===== src/rtl/fetch_buffer.sv =====
`default_nettype none
// ============================================================================
//  Module      : fetch_buffer
//  Description : Instruction-granular circular queue between the fetch stage
//                register and decode; splits fetch packets into per-instruction
//                entries and presents up to two in-order entries per cycle.
//  Revision    : 1.0 - initial release
// ============================================================================
module fetch_buffer #(
  parameter int DEPTH = 16,
  parameter int CW    = $clog2(DEPTH) + 1
) (
  input  logic          clk,
  input  logic          rstn,
  input  logic          flush,
  input  logic          in_valid,
  output logic          in_ready,
  input  logic [31:0]   in_pc,
  input  logic [31:0]   in_inst0,
  input  logic [31:0]   in_inst1,
  input  logic [31:0]   in_badv,
  input  logic [6:0]    in_exception,
  output logic          full,
  output logic [CW-1:0] count,
  input  logic          out_ready,
  output logic          out0_valid,
  output logic          out1_valid,
  output logic [31:0]   out0_pc,
  output logic [31:0]   out1_pc,
  output logic [31:0]   out0_inst,
  output logic [31:0]   out1_inst,
  output logic [6:0]    out0_exception,
  output logic [6:0]    out1_exception,
  output logic [31:0]   out0_badv,
  output logic [31:0]   out1_badv
);

  localparam int          AW          = $clog2(DEPTH);
  localparam logic [31:0] c_nop       = 32'h0340_0000;
  localparam logic [31:0] c_idle_pc   = 32'h1c00_0000;
  localparam logic [CW-1:0] c_ready_max = CW'(DEPTH - 2);
  localparam logic [CW-1:0] c_one       = CW'(1);

  logic [31:0] r_pc_mem   [DEPTH];
  logic [31:0] r_inst_mem [DEPTH];
  logic [6:0]  r_exc_mem  [DEPTH];
  logic [31:0] r_badv_mem [DEPTH];

  logic [AW-1:0] r_head;
  logic [AW-1:0] r_tail;
  logic [CW-1:0] r_count;

  logic          w_ready;
  logic          w_push;
  logic          w_push_two;
  logic          w_in_fault;
  logic [1:0]    w_push_n;
  logic          w_pop;
  logic [1:0]    w_pop_n;
  logic          w_v0;
  logic          w_v1;
  logic [AW-1:0] w_head1;
  logic [AW-1:0] w_tail1;
  logic [31:0]   w_ent0_inst;
  logic [31:0]   w_ent0_badv;

  // Readiness depends only on the registered count so a full packet always fits.
  assign w_ready    = (r_count <= c_ready_max);
  assign in_ready   = w_ready;
  assign full       = ~w_ready;
  assign count      = r_count;

  assign w_in_fault = (in_exception != 7'd0);
  assign w_push     = in_valid & w_ready & ~flush;
  assign w_push_two = w_push & ~w_in_fault & ~in_pc[2];
  assign w_push_n   = w_push_two ? 2'd2 : (w_push ? 2'd1 : 2'd0);

  assign w_ent0_inst = w_in_fault ? c_nop : (in_pc[2] ? in_inst1 : in_inst0);
  assign w_ent0_badv = w_in_fault ? in_badv : 32'd0;

  assign w_head1 = r_head + AW'(1);
  assign w_tail1 = r_tail + AW'(1);

  // A faulting entry at the head is always issued alone.
  assign w_v0    = (r_count != '0);
  assign w_v1    = (r_count > c_one) & (r_exc_mem[r_head] == 7'd0);
  assign w_pop   = out_ready & w_v0 & ~flush;
  assign w_pop_n = w_pop ? (w_v1 ? 2'd2 : 2'd1) : 2'd0;

  always_ff @(posedge clk) begin
    if (w_push) begin
      r_pc_mem[r_tail]   <= in_pc;
      r_inst_mem[r_tail] <= w_ent0_inst;
      r_exc_mem[r_tail]  <= in_exception;
      r_badv_mem[r_tail] <= w_ent0_badv;
    end
    if (w_push_two) begin
      r_pc_mem[w_tail1]   <= in_pc + 32'd4;
      r_inst_mem[w_tail1] <= in_inst1;
      r_exc_mem[w_tail1]  <= 7'd0;
      r_badv_mem[w_tail1] <= 32'd0;
    end
  end

  always_ff @(posedge clk or negedge rstn) begin
    if (!rstn) begin
      r_head  <= '0;
      r_tail  <= '0;
      r_count <= '0;
    end else if (flush) begin
      r_head  <= '0;
      r_tail  <= '0;
      r_count <= '0;
    end else begin
      r_head  <= r_head + AW'(w_pop_n);
      r_tail  <= r_tail + AW'(w_push_n);
      r_count <= r_count + CW'(w_push_n) - CW'(w_pop_n);
    end
  end

  always_comb begin
    out0_valid     = w_v0;
    out0_pc        = c_idle_pc;
    out0_inst      = c_nop;
    out0_exception = 7'd0;
    out0_badv      = 32'd0;
    if (w_v0) begin
      out0_pc        = r_pc_mem[r_head];
      out0_inst      = r_inst_mem[r_head];
      out0_exception = r_exc_mem[r_head];
      out0_badv      = r_badv_mem[r_head];
    end
  end

  always_comb begin
    out1_valid     = w_v1;
    out1_pc        = c_idle_pc;
    out1_inst      = c_nop;
    out1_exception = 7'd0;
    out1_badv      = 32'd0;
    if (w_v1) begin
      out1_pc        = r_pc_mem[w_head1];
      out1_inst      = r_inst_mem[w_head1];
      out1_exception = r_exc_mem[w_head1];
      out1_badv      = r_badv_mem[w_head1];
    end
  end

endmodule
`default_nettype wire


===== config.mk =====
export PLATFORM = asap7
export DESIGN_NAME = fetch_buffer
export DESIGN_NICKNAME = d
export VERILOG_FILES = /design/src/rtl/fetch_buffer.sv
export SDC_FILE = /design/constraint.sdc
export NUM_CORES = 2
export LEC_CHECK = 0
export ABC_AREA = 1
export CAP_MARGIN = 15
export CORE_UTILIZATION = 58
export CORNER = TC
export DETAILED_ROUTE_END_ITERATION = 6
export DONT_BUFFER_PORTS = 1
export PLACE_DENSITY_LB_ADDON = 0.25
export SYNTH_ARGS = -nofsm -noshare
export SYNTH_HDL_FRONTEND = slang
export SYNTH_SLANG_ARGS = --single-unit

===== constraint.sdc =====
# times in ps, capacitances in fF
create_clock -name clk -period 530 [get_ports clk]
set_input_delay 106 -clock clk [delete_from_list [all_inputs] [get_ports clk]]
set_output_delay 106 -clock clk [all_outputs]
set_load 5 [all_outputs]

==> impl_metrics.py <==
metrics = {
    "status": {
        "status": "complete, but fails checks",
        "violations": "max-slew violations, negative setup slack",
    },
    "floorplanning": {
        "die_w_um": 51.4,
        "die_h_um": 51.4,
        "die-area_um2": 2640,
        "boundaryPins": 355,
        "rows": 182,
        "start_util_pct": 58.4,
        "core_um2": 2430,
    },
    "clocking": {
        "cts_tree": "done",
        "clkTransAtPathRegs_ps": 19,
        "clk_latency_ps": 108,
        "cts_max_level": 3,
        "cts_made_buffers": 91,
        "clockBufferDepth": 3,
        "cts_sinks": 1661,
        "clock-root-buffer": "BUFx16f",
    },
    "logic_synthesis": {
        "synth_seq_area_share_pct": 34.3,
        "synthXorXnorAreaFrac_pct": 0.0453,
        "ys_ff_latch": 1661,
        "async_flop_share_pct": 0.783,
        "synth_area_um2": 1420,
        "synthCells": 11800,
        "synth_comb_area_leader": "compound AO/OA/AOI/OAI gates",
        "synth_compound_area_share_pct": 43.8,
        "synthAdderAreaFrac_pct": 0.0433,
        "yosysWarnings": 1,
        "synth_cell_types": 44,
        "yosys.area_share.simple_pct": 10.9,
        "synth_top_flop_cell": "DFFHQNx1",
        "avgSynthCellArea_um2": 0.120,
    },
    "timing": {
        "setup_viol": 276,
        "drv_slew": 309,
        "slew_headroom_pct": -64.6,
        "fin_crit_sh_pct": 124,
        "max_freq_ghz": 1.53,
        "hold_violations": 0,
        "max_slew.worst_pin.slew_ps": 527,
        "min_period_ps": 655,
        "finalWorstSetupSlack_ps": -125,
        "fin_worst_skew_ps": 12.8,
        "grt_setup_unrepaired": "true",
    },
    "power": {
        "ir_drop_uv": 4980,
        "leakagePower_uw": 1.65,
        "powerDensity_nw_per_um2": 7160,
    },
    "worst_setup_path": {
        "crit_chain": "BUFx10, BUFx12f, BUFx12f, NOR2x2, BUFx3, BUFx10, AOI22x1, OR3x1, OA211x2, OR3x2",
        "end_kind": "output pin",
        "critPathMaxStageDelay_ps": 66,
        "critPathLaunchType": "flop",
        "crit_fanout": 41,
        "critPathTopFamily": "buffers and inverters",
        "critPathKind": "flop to output pin",
        "slowest_stage": "DFFASRHQNx1",
        "cp_num_buf_inv": 5,
        "cp.arrival_ps": 549,
        "critPathRequiredTime_ps": 424,
    },
    "routing": {
        "ant_nets": 0,
        "dr.pass1.iters": 5,
        "viasPerCell": 10.3,
        "dr_total_vias": 124000,
        "drt_iter0_markers": 3991,
        "wl_per_cell_um": 4.15,
        "route.detailed.drc": 0,
        "wl_um": 49700,
    },
    "global_route": {
        "grt_usage_pct": 21.0,
        "grt_pass1_wl_um": 67400,
        "grt_max_degree": 206,
        "grt.overflow.total": 0,
        "grt_pass1_vias": 103000,
    },
    "final_layout": {
        "fin_util_pct": 61.5,
        "most-common-layout-cells": "2603 x AO21x1, 1648 x DFFHQNx1, 1167 x INVx1, 820 x OA21x2, 759 x NOR2x1",
        "area.sequential_um2": 485,
        "fin_cells": 12000,
        "fin_area_um2": 1490,
        "layout.nets": 11600,
        "drive_above_1_share_pct": 23.9,
        "multi_input_area_um2": 778,
        "n_fill_cell": 12100,
        "antenna-diode-count": 0,
        "syn2layout_area_growth_pct": 5.38,
        "final_common_cell": "AO21x1",
    },
    "job": {
        "maxCapViolCount": 0,
    },
    "min_path": {
        "hp-class": "primary input to flop",
    },
    "placed_design": {
        "place_area_um2": 1400,
        "dpl.hpwl_um": 28600,
        "placedCellCount": 11600,
        "globalplace.congestion": 0.630,
        "io_buffers": 0,
    },
}
[worst reg2reg max path: stages, from the launching register on]
cell and delay [ps]:
DFFASRHQNx1 66, BUFx10 35, BUFx12f 22, BUFx12f 28
AND2x2 24, INVx1 11, NAND2x1 11, AOI21x1 17
OAI21x1 14, NAND2x1 16, NOR2x1 15, NAND2x1 21
NOR2x2 26, BUFx3 30, NAND2x1 16, FAx1 58
FAx1 44, BUFx3 31, OR3x1 28, AO21x1 21
OA211x2 34
[sequential cells by signal, indices dropped and copies added (netlist names)]
signal,cells
r_inst_mem,512
r_head,4
r_exc_mem,112
r_tail,4
r_pc_mem,512
r_badv_mem,512
count,5
[cell type report]
type                       instances  area share (%)
inverter                        1217            3.70
sequential                      1661            32.5
tie                               13          0.0381
timing repair inverter             3          0.0176
clock inverter                    23           0.200
timing repair buffer             795            7.05
clock buffer                     148            3.39
multi-input combinational       7635            52.2
tap                              456           0.891
[report_power, final]
part	total, µW	internal [µW]	switching, µW
logic	2930	1300	1630
clock network	3570	2140	1430
registers	4180	4010	173
[cell usage after synthesis (all sizes together) (8+ instances only)]
cell | n | area, µm²
AO32 | 601 | 70.1
AO21 | 2629 | 230
DFFHQN | 1648 | 481
OA211 | 465 | 54.2
NAND2 | 291 | 25.5
NOR2 | 778 | 68.9
AOI21 | 416 | 48.5
INV | 1217 | 53.8
AOI221 | 8 | 1.63
AOI22 | 367 | 53.5
OA22 | 56 | 8.16
BUF | 1284 | 101
OA21 | 820 | 83.7
DFFASRHQN | 13 | 4.93
AND3 | 121 | 10.6
OR3 | 211 | 18.5
AO221 | 97 | 14.1
OR2 | 122 | 10.7
OAI22 | 95 | 13.9
AND2 | 201 | 19.0
AO22 | 136 | 17.8
OAI21 | 204 | 23.8
[path summary, 6_finish.rpt]
path,start,to,slack [ps],depth (start not counted)
max,r_head[0],out1_pc[26],-125,10
min,in_inst1[12],r_inst_mem[9][12],17,2
max reg2reg,r_head[0],count[4],-42,20
min reg2reg,r_badv_mem[7][7],r_badv_mem[7][7],54,1
max in group asynchronous,rstn,r_tail[3],478,2
min in group asynchronous,rstn,count[2],20,2
[routing by layer]
layer,track usage [%],share of wire [%],wire [µm]
M2,45.3,27,13400
M3,42.1,47,23100
M4,9.36,21,10600
M5,5.82,4.6,2280
M6,0.248,0.31,152
M7,0.239,0.14,69
[cell families (layout without fill, tap and decap cells)]
group,count (synthesis),after routing
xor gates and xnor gates,4,4
AOI/OAI and AO/OA,5895,5895
buffers and inverters,2501,2186
other,1,13
DFF,1661,1661
and+or+nand+nor,1733,1733
adders and majority gates,3,3
[timing repair]
action                                  4_1_cts  5_1_grt
setup buffers                                41       59
cloned                                       17       24
hold buffers                                 80        0
endpoints found under the setup margin      208      209
resized for setup                           198      134
pin swaps                                    57      138
endpoints found under the hold margin       538        0
[stage by stage]
| step | total power (µW) | hold slack [ps] | setup TNS, ps | worst slack (ps) |
|---|---|---|---|---|
| floorplan | 6530 | 51.9 | 0 | 2.36 |
| global placement | 6950 | 53.2 | 0 | 1.21 |
| detailed placement | 6980 | 53.2 | -5.22 | -5.22 |
| CTS | 10500 | 0.0120 | -17903 | -109 |
| global route | 10800 | 10.8 | -20156 | -124 |
| finish | 10700 | 16.8 | -19107 | -125 |
No activity file was read; power rests on OpenSTA's default activity.
